<file path="src/rtl/fifo_width_packer_pkg.sv">
// fifo_width_packer_pkg: sizing and lane-slice helpers shared by the packer files
package fifo_width_packer_pkg;
  function automatic int lane_w(input int ratio);
    return $clog2(ratio + 1);
  endfunction
  function automatic int lane_off(input int lane, input int width);
    return lane * width;
  endfunction
endpackage

</file>
<file path="src/rtl/fifo_width_packer_if.sv">
// fifo_width_packer_if: FWFT read side, FIFO write side and flush of the packer
interface fifo_width_packer_if
  import fifo_width_packer_pkg::*;
#(
  parameter int IN_WIDTH = 32,
  parameter int RATIO = 4,
  parameter int LANE_W = lane_w(RATIO)
);
  logic in_empty_n;
  logic in_read;
  logic [IN_WIDTH-1:0] in_dout;
  logic out_full_n;
  logic out_write;
  logic [IN_WIDTH*RATIO-1:0] out_din;
  logic [LANE_W-1:0] out_lanes;
  logic flush;
  modport master (
    output in_empty_n, in_dout, out_full_n, flush,
    input in_read, out_write, out_din, out_lanes
  );
  modport slave (
    input in_empty_n, in_dout, out_full_n, flush,
    output in_read, out_write, out_din, out_lanes
  );
endinterface

</file>
<file path="src/rtl/fifo_width_packer_out_reg.sv">
// fifo_width_packer_out_reg: single-entry output holding register, held stable until transferred
module fifo_width_packer_out_reg #(
  parameter int W = 32,
  parameter int LW = 3
) (
  input logic clk,
  input logic reset,
  input logic load,
  input logic [W-1:0] load_data,
  input logic [LW-1:0] load_lanes,
  input logic full_n,
  output logic out_write,
  output logic [W-1:0] out_din,
  output logic [LW-1:0] out_lanes,
  output logic slot_free
);
  assign slot_free = !out_write || full_n;
  always_ff @(posedge clk or negedge reset)
    if (!reset) begin
      out_write <= 1'b0;
      out_din <= '0;
      out_lanes <= '0;
    end else if (load) begin
      out_write <= 1'b1;
      out_din <= load_data;
      out_lanes <= load_lanes;
    end else if (full_n) begin
      out_write <= 1'b0;
    end
endmodule

</file>
<file path="src/rtl/fifo_width_packer.sv">
// fifo_width_packer: packs RATIO narrow FWFT words into one wide word, with flush of partial words
module fifo_width_packer
  import fifo_width_packer_pkg::*;
#(
  parameter int IN_WIDTH = 32,
  parameter int RATIO = 4
) (
  input logic clk,
  input logic reset,
  fifo_width_packer_if.slave bus
);
  localparam int LANE_W = lane_w(RATIO);
  localparam int out_w = IN_WIDTH * RATIO;
  localparam logic [LANE_W-1:0] last_lane = LANE_W'(RATIO - 1);
  logic [LANE_W-1:0] cnt, filled;
  logic [out_w-1:0] acc, acc_next;
  logic flush_pending, slot_free, accept, last, flush_req, load;
  assign accept = reset && bus.in_empty_n && !flush_pending && (cnt < last_lane || slot_free);
  assign bus.in_read = accept;
  assign last = accept && cnt == last_lane;
  assign filled = cnt + LANE_W'(accept);
  // a flush coinciding with the last lane rides on the full word
  assign flush_req = bus.flush && (cnt != '0 || accept) && !last;
  assign load = last || ((flush_req || flush_pending) && slot_free);
  always_comb begin
    acc_next = acc;
    if (accept) acc_next[lane_off(int'(cnt), IN_WIDTH) +: IN_WIDTH] = bus.in_dout;
  end
  always_ff @(posedge clk or negedge reset)
    if (!reset) begin
      cnt <= '0;
      acc <= '0;
      flush_pending <= 1'b0;
    end else if (load) begin
      cnt <= '0;
      acc <= '0;
      flush_pending <= 1'b0;
    end else begin
      cnt <= filled;
      acc <= acc_next;
      flush_pending <= flush_pending || flush_req;
    end
  fifo_width_packer_out_reg #(.W(out_w), .LW(LANE_W)) u_out_reg (
    .clk(clk),
    .reset(reset),
    .load(load),
    .load_data(acc_next),
    .load_lanes(filled),
    .full_n(bus.out_full_n),
    .out_write(bus.out_write),
    .out_din(bus.out_din),
    .out_lanes(bus.out_lanes),
    .slot_free(slot_free)
  );
endmodule

</file>
<file path="src/flat_wrapper.sv">
// flat-port wrapper written by rule: the top's interface ports become plain ports
module fifo_width_packer_flat import fifo_width_packer_pkg::*;
#(
  parameter int IN_WIDTH = 32,
  parameter int RATIO = 4
)
  (clk, reset, bus_in_empty_n, bus_in_dout, bus_out_full_n, bus_flush, bus_in_read, bus_out_write, bus_out_din, bus_out_lanes);
  fifo_width_packer_if #(.IN_WIDTH(IN_WIDTH), .RATIO(RATIO)) bus_i ();
  input logic clk;
  input logic reset;
  input wire logic [$bits(bus_i.in_empty_n)-1:0] bus_in_empty_n;
  input wire logic [$bits(bus_i.in_dout)-1:0] bus_in_dout;
  input wire logic [$bits(bus_i.out_full_n)-1:0] bus_out_full_n;
  input wire logic [$bits(bus_i.flush)-1:0] bus_flush;
  output wire logic [$bits(bus_i.in_read)-1:0] bus_in_read;
  output wire logic [$bits(bus_i.out_write)-1:0] bus_out_write;
  output wire logic [$bits(bus_i.out_din)-1:0] bus_out_din;
  output wire logic [$bits(bus_i.out_lanes)-1:0] bus_out_lanes;
  assign bus_i.in_empty_n = bus_in_empty_n;
  assign bus_i.in_dout = bus_in_dout;
  assign bus_i.out_full_n = bus_out_full_n;
  assign bus_i.flush = bus_flush;
  assign bus_in_read = bus_i.in_read;
  assign bus_out_write = bus_i.out_write;
  assign bus_out_din = bus_i.out_din;
  assign bus_out_lanes = bus_i.out_lanes;
  fifo_width_packer #(.IN_WIDTH(IN_WIDTH), .RATIO(RATIO)) u_core (.clk(clk), .reset(reset), .bus(bus_i));
endmodule
</file>
<file path="config.mk">
export PLATFORM = ihp-sg13g2
export DESIGN_NAME = fifo_width_packer_flat
export DESIGN_NICKNAME = d
export VERILOG_FILES = /design/src/rtl/fifo_width_packer_pkg.sv /design/src/rtl/fifo_width_packer_if.sv /design/src/rtl/fifo_width_packer_out_reg.sv /design/src/rtl/fifo_width_packer.sv /design/src/flat_wrapper.sv
export SDC_FILE = /design/constraint.sdc
export NUM_CORES = 1
export LEC_CHECK = 0
export BUFFER_PORTS_ARGS = -buffer_cell sg13g2_buf_1
export CAP_MARGIN = 20
export CORE_ASPECT_RATIO = 1.4
export CORE_UTILIZATION = 45
export CTS_CLUSTER_DIAMETER = 120
export DETAILED_ROUTE_END_ITERATION = 10
export PLACE_DENSITY = 0.69
export SLEW_MARGIN = 10
export SYNTH_ARGS = -nofsm -noshare
export SYNTH_HDL_FRONTEND = slang
export SYNTH_SLANG_ARGS = --single-unit
</file>
<file path="constraint.sdc">
create_clock -name clk -period 1.8 [get_ports clk]
set_clock_uncertainty 0.2 [all_clocks]
set_input_delay 0.09 -clock clk [delete_from_list [all_inputs] [get_ports clk]]
set_output_delay 0.09 -clock clk [all_outputs]
set_load 0.05 [all_outputs]
</file>
==> metrics.md, run 1 <==
| Metric | Value |
|---|---|
| Gate power share | 24.7% |
| Slowest stage cell, crit path | mux2_2 |
| Overall Power | 21500 uW |
| Fin nets | 1116 |
| Critical Path AT | 1.67 ns |
| Max Transition Viols Final | 0 |
| Cell Rows | 65 |
| Clock Tree Root | buf_8 |
| RSZ-0062 raised after global routing | true |
| Synth warn | 1 |
| Setup-failing EPs final | 0 |
| Multi-input gate area | 6430 um^2 |
| FMAX | 590 MHz |
| Fin crit share | 94.2% |
| Switch Pwr | 5250 uW |
| Most common cell after layout, fill and taps aside | dfrbpq_1 |
| WP buf/inv | 3 |
| Antenna Cells | 0 |
| Vias in the first global route | 7399 |
| Int Power | 16200 uW |
| P per Cell Area | 880 nW/um^2 |
| Tap cell count | 0 |
| Cell Count, Final, Fillers Out | 1084 |
| Vias per inst | 6.10 |
| First-pass GRT wire length | 53100 um |
| DRC violations left | 0 |
| Worst path cell trace | nand3b_1 -> buf_1 -> nor4_2 -> buf_4 -> buf_2 -> mux2_2 -> mux2_1 |
| Max_slew headroom | 88.2% |
| Worst setup SP type | flip-flop |
| Synthesized area | 20100 um^2 |
| CTS buffer count | 42 |
| DIE HEIGHT | 285 um |
| WP data required | 1.78 ns |
| Avg Synthesized Cell Area | 26.7 um^2 |
| Antenna viol nets, final | 0 |
| Starting Density | 45.8% |
| Fraction of layout cells with a size suffix above 1 | 11.3% |
| IO buf count | 169 |
| Sw Ratio | 24.4% |
| Core ar. | 43800 um^2 |
| Routability Congestion | 0.521 |
| Period minus WS final | 1.70 ns |
| Hold crit path type | primary input to async pin |
| Post-Route WL | 34400 um |
| Sequential Power Share | 50.6% |
| Cells after DPL | 1001 |
| Largest net degree at the start of global routing | 9 |
| H-tree Lvls | 3 |
| Worst-Skew Late Latency | 0.30 ns |
| GRT overflow | 0 |
| GRT Total Usage | 7.53% |
| Clock buffer depth | 3 |
| TritonRoute pass-1 iters | 4 |
| Sequential-to-total area share from yosys stat | 64.5% |
| IO Pins | 170 |
| Pleak | 1.41 uW |
| Most frequent cells in the layout | dfrbpq_1 (264), buf_1 (260), mux2_1 (226) |
| Delay-heaviest family, CP | buffers and inverters |
| Cell area after layout | 24400 um^2 |
| Worst-margin pin slew | 0.295 ns |
| Max-fanout violation count | 0 |
| Vias | 6616 |
| CTS tree | done |
| P&R area growth vs syn | 21.5% |
| Status | completed |
| Dominant synthesized flop cell | dfrbpq_1 |
| Routed WL per cell | 31.7 um |
| Die Footprint | 60800 um^2 |
| Max cap viols | 0 |
| Die extent in x | 213 um |
| CP Capture Type | flip-flop |
| Synth Net Count | 789 |
| VDD IR max | 0.0154 V |
| Worst path max stage delay | 0.22 ns |
| Crit path max fanout | 8 |
| Clock share of power | 24.7% |
| Endpoints failing hold | 0 |
| Netlist cell types | 25 |
| Clock-pin transition on the worst setup and hold timing paths | 0.03 ns |
| Filler cell count | 2148 |
| Yosys reg bits | 264 |
| Initial antenna violation count | 0 |
| Clock tree sinks | 264 |
| Placed inst area | 21800 um^2 |
| Gate Count Post-Synth | 752 |
| FF+latch area | 12900 um^2 |
| Initial drt markers | 299 |
| HPWL after detailed placement | 26000 um |
| Setup CP Type | flip-flop to flip-flop |
-- kinds of logic (layout without fill, tap and decap cells) --
kind of cell | Yosys count | count (layout) | share of synthesized area, %
AOI/OAI and AO/OA | 17 | 17 | 0.832
buffers and inverters | 58 | 390 | 3.47
DFF | 264 | 264 | 64.5
muxes | 256 | 256 | 23.4
and+or+nand+nor | 157 | 157 | 7.79
-- power by group through the flow --
stage / clock network [uW] / registers [uW] / logic (uW)
after CTS: 5350 / 10900 / 5380
after floorplan: 0 / 12300 / 2530
after detailed placement: 0 / 10900 / 5310
after global placement: 0 / 10900 / 5250
after global routing: 5550 / 11000 / 5680
final: 5300 / 10900 / 5300
-- sequential cells by signal, summed over array words and instances, names as in the netlist --
signal / cells
u_core.acc: 128
u_core.u_out_reg.out_din: 128
u_core.cnt: 3
u_core.u_out_reg.out_lanes: 3
u_core.flush_pending: 1
u_core.u_out_reg.out_write: 1
-- layout make-up --
type	instances	share of cell area [%]
Multi-Input combinational cell	430	26.4
Clock buffer	49	8.32
Sequential cell	264	53.1
Inverter	6	0.134
Timing Repair Buffer	335	12.1
-- Yosys cell counts (3+ instances only) --
library cell | instances | area share, %
nor2_1 | 6 | 0.22
and3_1 | 32 | 2.0
buf_1 | 8 | 0.29
buf_4 | 14 | 1.0
buf_8 | 9 | 1.1
inv_1 | 6 | 0.16
dfrbpq_1 | 264 | 64
nor3_1 | 3 | 0.14
nand2_1 | 5 | 0.18
buf_2 | 21 | 0.95
a21oi_1 | 6 | 0.27
mux2_1 | 226 | 20
nand3b_1 | 3 | 0.19
o21ai_1 | 8 | 0.36
and2_1 | 97 | 4.4
mux2_2 | 30 | 3.0
-- layer usage --
metal	wire length [um]	GRT usage [%]	vias to the layer above
Metal1	-	-	3487
Metal5	0	0	-
Metal4	180	0	0
Metal3	15200	11.8	29
Metal2	19000	19.0	3100
-- worst paths after layout --
kind,from,end,slack (ns),cells past startpoint
setup / recovery,u_core.flush_pending,u_core.u_out_reg.out_din[95],0.10,7
hold / removal,reset,u_core.u_out_reg.out_write,0.02,2
setup reg to reg,u_core.flush_pending,u_core.u_out_reg.out_din[95],0.10,7
hold reg to reg,u_core.acc[100],u_core.acc[100],0.08,1
max in group asynchronous,reset,u_core.u_out_reg.out_din[83],0.41,6
min in group clk,u_core.acc[100],u_core.acc[100],0.08,1
-- per-stage QoR --
stage               setup WS, ns  hold slack (ns)  util [%]  TNS [ns]
floorplan                  0.286          -0.0130         -         0
global placement           0.104           0.0679      49.8         0
CTS                       0.0277           0.0287      55.7         0
global route             -0.0128           0.0399      55.7   -0.0129
detailed placement        0.0356           0.0689      49.8         0
finish                     0.105           0.0199      55.7         0
-- worst register-to-register path, delay by kind of cell (launching register included) --
family | cells | stage delay, ns
buffers and inverters | 3 | 0.54
flip-flops | 1 | 0.19
multiplexers | 2 | 0.34
AND/OR/NAND/NOR | 2 | 0.31
-- what timing repair did --
item	in CTS	in global routing
resized for setup	0	3
setup buffers	0	0
hold endpoints to repair	225	0
hold buffers	34	0
endpoints found under the setup margin	0	15
No activity file was read; power rests on OpenSTA's default activity.
==> run 2, diff against run 1 <==
- CAP_MARGIN: 20 -> default
- MAX_ROUTING_LAYER: default -> Metal4
- TNS_END_PERCENT: default -> 30
==> run 2 against run 1 <==
Register-to-register slack about the same; routed wire length about the same; worst hold slack better by 0.0026 ns; die area unchanged; first-iteration DRC count up 0.33%; critical path depth unchanged; count of clock-buffer cells in the layout unchanged; non-clock buffer count unchanged; sequential cell count unchanged; global-route usage up 2.9 points; power about the same; via count down 0.48%; largest cell class unchanged.
==> metrics.md, run 2 (same netlist as run 1, synthesis figures left out) <==
| Metric | Value |
|---|---|
| Max cap viols | 0 |
| Starting Density | 45.8% |
| Slowest stage cell, crit path | mux2_2 |
| Post-Route WL | 34400 um |
| Die extent in x | 213 um |
| IO Pins | 170 |
| Antenna Cells | 0 |
| Vias | 6584 |
| First-pass GRT wire length | 53200 um |
| Routability Congestion | 0.648 |
| PnR worst setup slack | 0.0997 ns |
| Fraction of layout cells with a size suffix above 1 | 11.3% |
| Fin nets | 1116 |
| Endpoints failing hold | 0 |
| TritonRoute pass-1 iters | 4 |
| P per Cell Area | 881 nW/um^2 |
| Critical Path AT | 1.68 ns |
| Cell Rows | 65 |
| GRT overflow | 0 |
| Hold crit path type | primary input to async pin |
| CP Capture Type | flip-flop |
| Status | completed |
| Worst-margin pin slew | 0.300 ns |
| Postcts setup bufs | 0 |
| Pleak | 1.41 uW |
| Tap cell count | 0 |
| Worst path cell trace | nand3b_1 -> buf_1 -> nor4_2 -> buf_4 -> buf_2 -> mux2_2 -> mux2_1 |
| Max-fanout violation count | 0 |
| Initial drt markers | 300 |
| Core ar. | 43800 um^2 |
| GRT Total Usage | 10.4% |
| VDD IR max | 0.0154 V |
| Period minus WS final | 1.70 ns |
| DIE HEIGHT | 285 um |
| Die Footprint | 60800 um^2 |
| Cell Count, Final, Fillers Out | 1084 |
| Clock buffer depth | 3 |
| Vias in the first global route | 7436 |
| Cells after DPL | 1001 |
| Clock Tree Root | buf_8 |
| Worst-Skew Late Latency | 0.30 ns |
| Placed inst area | 21800 um^2 |
| CTS tree | done |
| WP data required | 1.78 ns |
| Max Transition Viols Final | 0 |
| Clock-pin transition on the worst setup and hold timing paths | 0.03 ns |
| Most common cell after layout, fill and taps aside | dfrbpq_1 |
| RSZ-0062 raised after global routing | true |
| Worst setup SP type | flip-flop |
| Largest regs | u_core.acc (128), u_core.u_out_reg.out_din (128) |
| Largest net degree at the start of global routing | 9 |
| Fin crit share | 94.5% |
| FMAX | 588 MHz |
| Worst path max stage delay | 0.22 ns |
| Initial antenna violation count | 0 |
| Hold_ws | 0.0225 ns |
| Crit path max fanout | 8 |
| HPWL after detailed placement | 26000 um |
| H-tree Lvls | 3 |
| DRC violations left | 0 |
| Routed WL per cell | 31.7 um |
| P&R area growth vs syn | 21.5% |
| IO buf count | 169 |
| Setup-failing EPs final | 0 |
| Antenna viol nets, final | 0 |
| Delay-heaviest family, CP | buffers and inverters |
| Vias per inst | 6.07 |
| Max_slew headroom | 88.0% |
| R2r setup slk | 0.1 ns |
| Clock tree sinks | 264 |
| Setup CP Type | flip-flop to flip-flop |
| Most frequent cells in the layout | dfrbpq_1 (264), buf_1 (261), mux2_1 (226) |
| Cell area after layout | 24400 um^2 |
| Pre-CTS WS | 0.0356 ns |
| WP buf/inv | 3 |
| Overall Power | 21500 uW |
| CTS buffer count | 42 |
## run 2: cell types whose count changed in the layout (fill, tap and decap cells not counted)
cell	previous run	this run
buf_2	29	28
buf_1	260	261
## run 2: path summary, 6_finish.rpt
| path | startpoint | to | cells after the start |
|---|---|---|---|
| max | u_core.flush_pending | u_core.u_out_reg.out_din[95] | 7 |
| min | reset | u_core.u_out_reg.out_write | 2 |
| max reg2reg | u_core.flush_pending | u_core.u_out_reg.out_din[95] | 7 |
| min reg2reg | u_core.acc[96] | u_core.acc[96] | 1 |
| max in group asynchronous | reset | u_core.acc[84] | 6 |
| min in group clk | u_core.acc[96] | u_core.acc[96] | 1 |
## run 2: what timing repair did
item	in CTS	in global routing
setup endpoints to repair	0	14
hold buffers	34	0
hold endpoints to repair	225	0
gates resized for setup	0	2
## run 2: area by class of cell
type / count / area, um^2
clock buffer: 49 / 2030
fill: 2149 / 19400
inverter: 6 / 32.7
multi-input combinational: 430 / 6430
sequential: 264 / 12900
timing repair buffer: 335 / 2950
## run 2: layer usage
| layer | GRT usage [%] | vias to the layer above | share of wire, % | wire length [um] |
|---|---|---|---|---|
| Metal5 | - | - | 0 | 0 |
| Metal3 | 11.8 | 28 | 44 | 15100 |
| Metal4 | 0 | 0 | 0.38 | 131 |
| Metal2 | 19.0 | 3067 | 56 | 19100 |
| Metal1 | - | 3489 | - | - |
## run 2: per-stage QoR
| step | setup TNS (ns) | util [%] |
|---|---|---|
| 6_report | 0 | 55.7 |
| 5_1_grt | -0.0115 | 55.7 |
| 4_1_cts | 0 | 55.7 |
| 3_5_place_dp | 0 | 49.8 |
| 3_3_place_gp | 0 | 49.8 |
| 2_1_floorplan | 0 | - |
## run 2: where the power goes
part / total, uW / switching [uW] / internal, uW
Combinational: 5300 / 3060 / 2240
Sequential: 10900 / 472 / 10400
Clock: 5300 / 1720 / 3580
==> run 3, diff against run 2 <==
- ABC_AREA: default -> 1
==> run 3 against run 2 <==
Sequential share of layout area decreased by 2.4 points; global-route usage increased by 2.1 points; sequential power fell by 8%.
==> metrics.md, run 3 <==
| Metric | Value |
|---|---|
| H-tree Lvls | 3 |
| WHS Endpoint | u_core.flush_pending |
| Largest regs | u_core.acc (128), u_core.u_out_reg.out_din (128) |
| Critical Path AT | 1.65 ns |
| RSZ-0062 raised after global routing | true |
| Hold crit path type | primary input to flip-flop |
| Setup CP Type | flip-flop to flip-flop |
| Endpoints failing hold | 0 |
| Clock Tree Root | buf_8 |
| Slowest stage cell, crit path | dfrbpq_1 |
| Worst-margin pin slew | 0.304 ns |
| Most frequent cells in the layout | nand2_1 (441), buf_1 (318), dfrbpq_1 (264) |
| Avg Synthesized Cell Area | 16.8 um^2 |
| First-pass GRT wire length | 66100 um |
| Cell area after layout | 25500 um^2 |
| Synth Net Count | 1285 |
| Setup-failing EPs final | 0 |
| Initial drt markers | 413 |
| Clock buffer depth | 3 |
| Final core occ | 55.4% |
| Netlist cell types | 19 |
| Sequential-to-total area share from yosys stat | 61.6% |
| Die Footprint | 63300 um^2 |
| WP data required | 1.78 ns |
| Synth area leaders | dfrbpq_1 (62%), nand2_1 (15%), nand3_1 (7.2%) |
| Mux cell area share after synthesis | 0% |
| Postcts setup bufs | 0 |
| Most frequent CP cell | nand2_1 |
| GRT overflow | 0 |
| Routed Metal4 length | 489 um |
| Worst-Skew Late Latency | 0.31 ns |
| Metal2 WL | 23300 um |
| DIE HEIGHT | 291 um |
| Status | completed |
| WP buf/inv | 5 |
| Post-Route WL | 43000 um |
| P&R area growth vs syn | 21.5% |
| Max-fanout violation count | 0 |
| Initial antenna violation count | 0 |
| VDD IR max | 0.0293 V |
| Max_slew headroom | 87.9% |
| CP Capture Type | flip-flop |
| Vias per inst | 5.70 |
| Placed inst area | 22900 um^2 |
| Synth cell count leaders | nand2_1 (442), dfrbpq_1 (264), nand3_1 (166) |
| Antenna viol nets, final | 0 |
| Reg-to-Reg End | u_core.u_out_reg.out_din[18] |
| Overall Power | 20000 uW |
| Max cap viols | 0 |
| Vias | 9145 |
| Synth warn | 1 |
| CTS buffer count | 42 |
| Crit path max fanout | 8 |
| Tap cell count | 0 |
| Fraction of layout cells with a size suffix above 1 | 6.42% |
| CTS tree | done |
| RR Startpoint | u_core.cnt[0] |
| GRT Total Usage | 12.5% |
| Fin nets | 1637 |
| Most common cell after layout, fill and taps aside | nand2_1 |
| P per Cell Area | 784 nW/um^2 |
| Routed WL per cell | 26.8 um |
| Starting Density | 45.6% |
| Synthesized area | 21000 um^2 |
| Routability Congestion | 0.640 |
| Antenna Cells | 0 |
| HPWL after detailed placement | 33600 um |
| Compound-Gate Fraction of Synth Area | 4.19% |
| Most common cell in the netlist | nand2_1 |
| IO buf count | 169 |
| Worst Reg-to-Reg Cells | 13 |
| Worst Hold Launch | bus_in_empty_n |
| Hold_ws | 0.0219 ns |
| IO Pins | 170 |
| Clock tree sinks | 264 |
| Pleak | 1.43 uW |
| Clock-pin transition on the worst setup and hold timing paths | 0.03 ns |
| Largest net degree at the start of global routing | 9 |
| Post-synthesis simple-gate area fraction | 28.5% |
| Max Transition Viols Final | 0 |
| DRC violations left | 0 |
| Metal3 WL | 19300 um |
| Area leader, netlist | dfrbpq_1 |
| Filler cell count | 2519 |
| Top Metal Used | Metal4 |
| TritonRoute pass-1 iters | 4 |
| Worst path cell trace | nand2_1 -> inv_1 -> nand4_1 -> nand2_1 -> nand2_2 -> nand2_1 -> nand2_2 -> buf_8 -> buf_8 -> buf_2 -> buf_1 -> nand2_1 -> nand2_1 |
| Worst setup SP type | flip-flop |
| Die extent in x | 218 um |
| Dominant synthesized flop cell | dfrbpq_1 |
| FMAX | 602 MHz |
| Fin crit share | 92.3% |
| Period minus WS final | 1.66 ns |
| Core ar. | 46100 um^2 |
| Post-synth top area share | 61.6% |
| Vias in the first global route | 9592 |
| Yosys reg bits | 264 |
| Worst Hold Depth | 6 |
| Worst path max stage delay | 0.23 ns |
| Gate Count Post-Synth | 1248 |
| Delay-heaviest family, CP | simple AND/OR/NAND/NOR gates |
| Largest family of logic cells by synthesized area | simple AND/OR/NAND/NOR gates |
| R2r setup slk | 0.14 ns |
| Xor/xnor share of the synthesized area | 0.0691% |
| Cell Rows | 67 |
run 3: report_power, final:
group | switching (uW) | total, uW | internal (uW)
clock network | 1730 | 5310 | 3580
registers | 329 | 9990 | 9660
logic | 3260 | 4720 | 1460
run 3: worst max-delay path by stage:
| stage | startpoint | end | cells after the start |
|---|---|---|---|
| after detailed placement | reset | u_core.u_out_reg.out_din[45] | 12 |
| after global placement | u_core.u_out_reg.out_write | u_core.u_out_reg.out_din[109] | 10 |
| after CTS | bus_out_full_n | u_core.u_out_reg.out_din[109] | 13 |
| after global routing | u_core.cnt[0] | u_core.u_out_reg.out_din[76] | 11 |
| final | u_core.cnt[0] | u_core.u_out_reg.out_din[18] | 13 |
| after floorplan | u_core.u_out_reg.out_write | u_core.acc[66] | 9 |
run 3: layer usage:
metal	global-route usage [%]	vias up
Metal1	-	4906
Metal3	14.3	98
Metal2	22.5	4141
Metal4	0	0
Metal5	-	-
run 3: layout make-up:
type / count / area, um^2 / share of cell area [%]
clock buffers: 49 / 2030 / 7.94
inverters: 41 / 227 / 0.889
multi-input cells: 852 / 6880 / 27.0
flip-flops and latches: 264 / 12900 / 50.7
repair buffers: 399 / 3460 / 13.5
run 3: cell families (layout without fill, tap and decap cells):
group                     Yosys count  after routing
buffers and inverters             132            489
xor gates and xnor gates            1              1
DFF                               264            264
AOI/OAI and AO/OA                  97             97
and+or+nand+nor                   754            754
run 3: what timing repair did:
item | in CTS | in global routing
endpoints found under the setup margin | 0 | 63
gates resized for setup | 0 | 8
endpoints found under the hold margin | 221 | 0
hold buffers | 34 | 0
run 3: worst reg2reg max path, stage by stage, from the launching register on:
cell and delay, ns:
dfrbpq_1 0.23, nand2_1 0.11, inv_1 0.05, nand4_1 0.14, nand2_1 0.07, nand2_2 0.07, nand2_1 0.06, nand2_2 0.08
buf_8 0.11, buf_8 0.08, buf_2 0.07, buf_1 0.13, nand2_1 0.09, nand2_1 0.05
run 3: per-stage QoR:
stage	cells	setup WS [ns]	TNS, ns
floorplan	1248	0.172	0
global placement	1521	0.0685	0
detailed placement	1522	0.0481	0
CTS	1605	0.0241	0
global route	1605	-0.00618	-0.00618
finish	1605	0.138	0
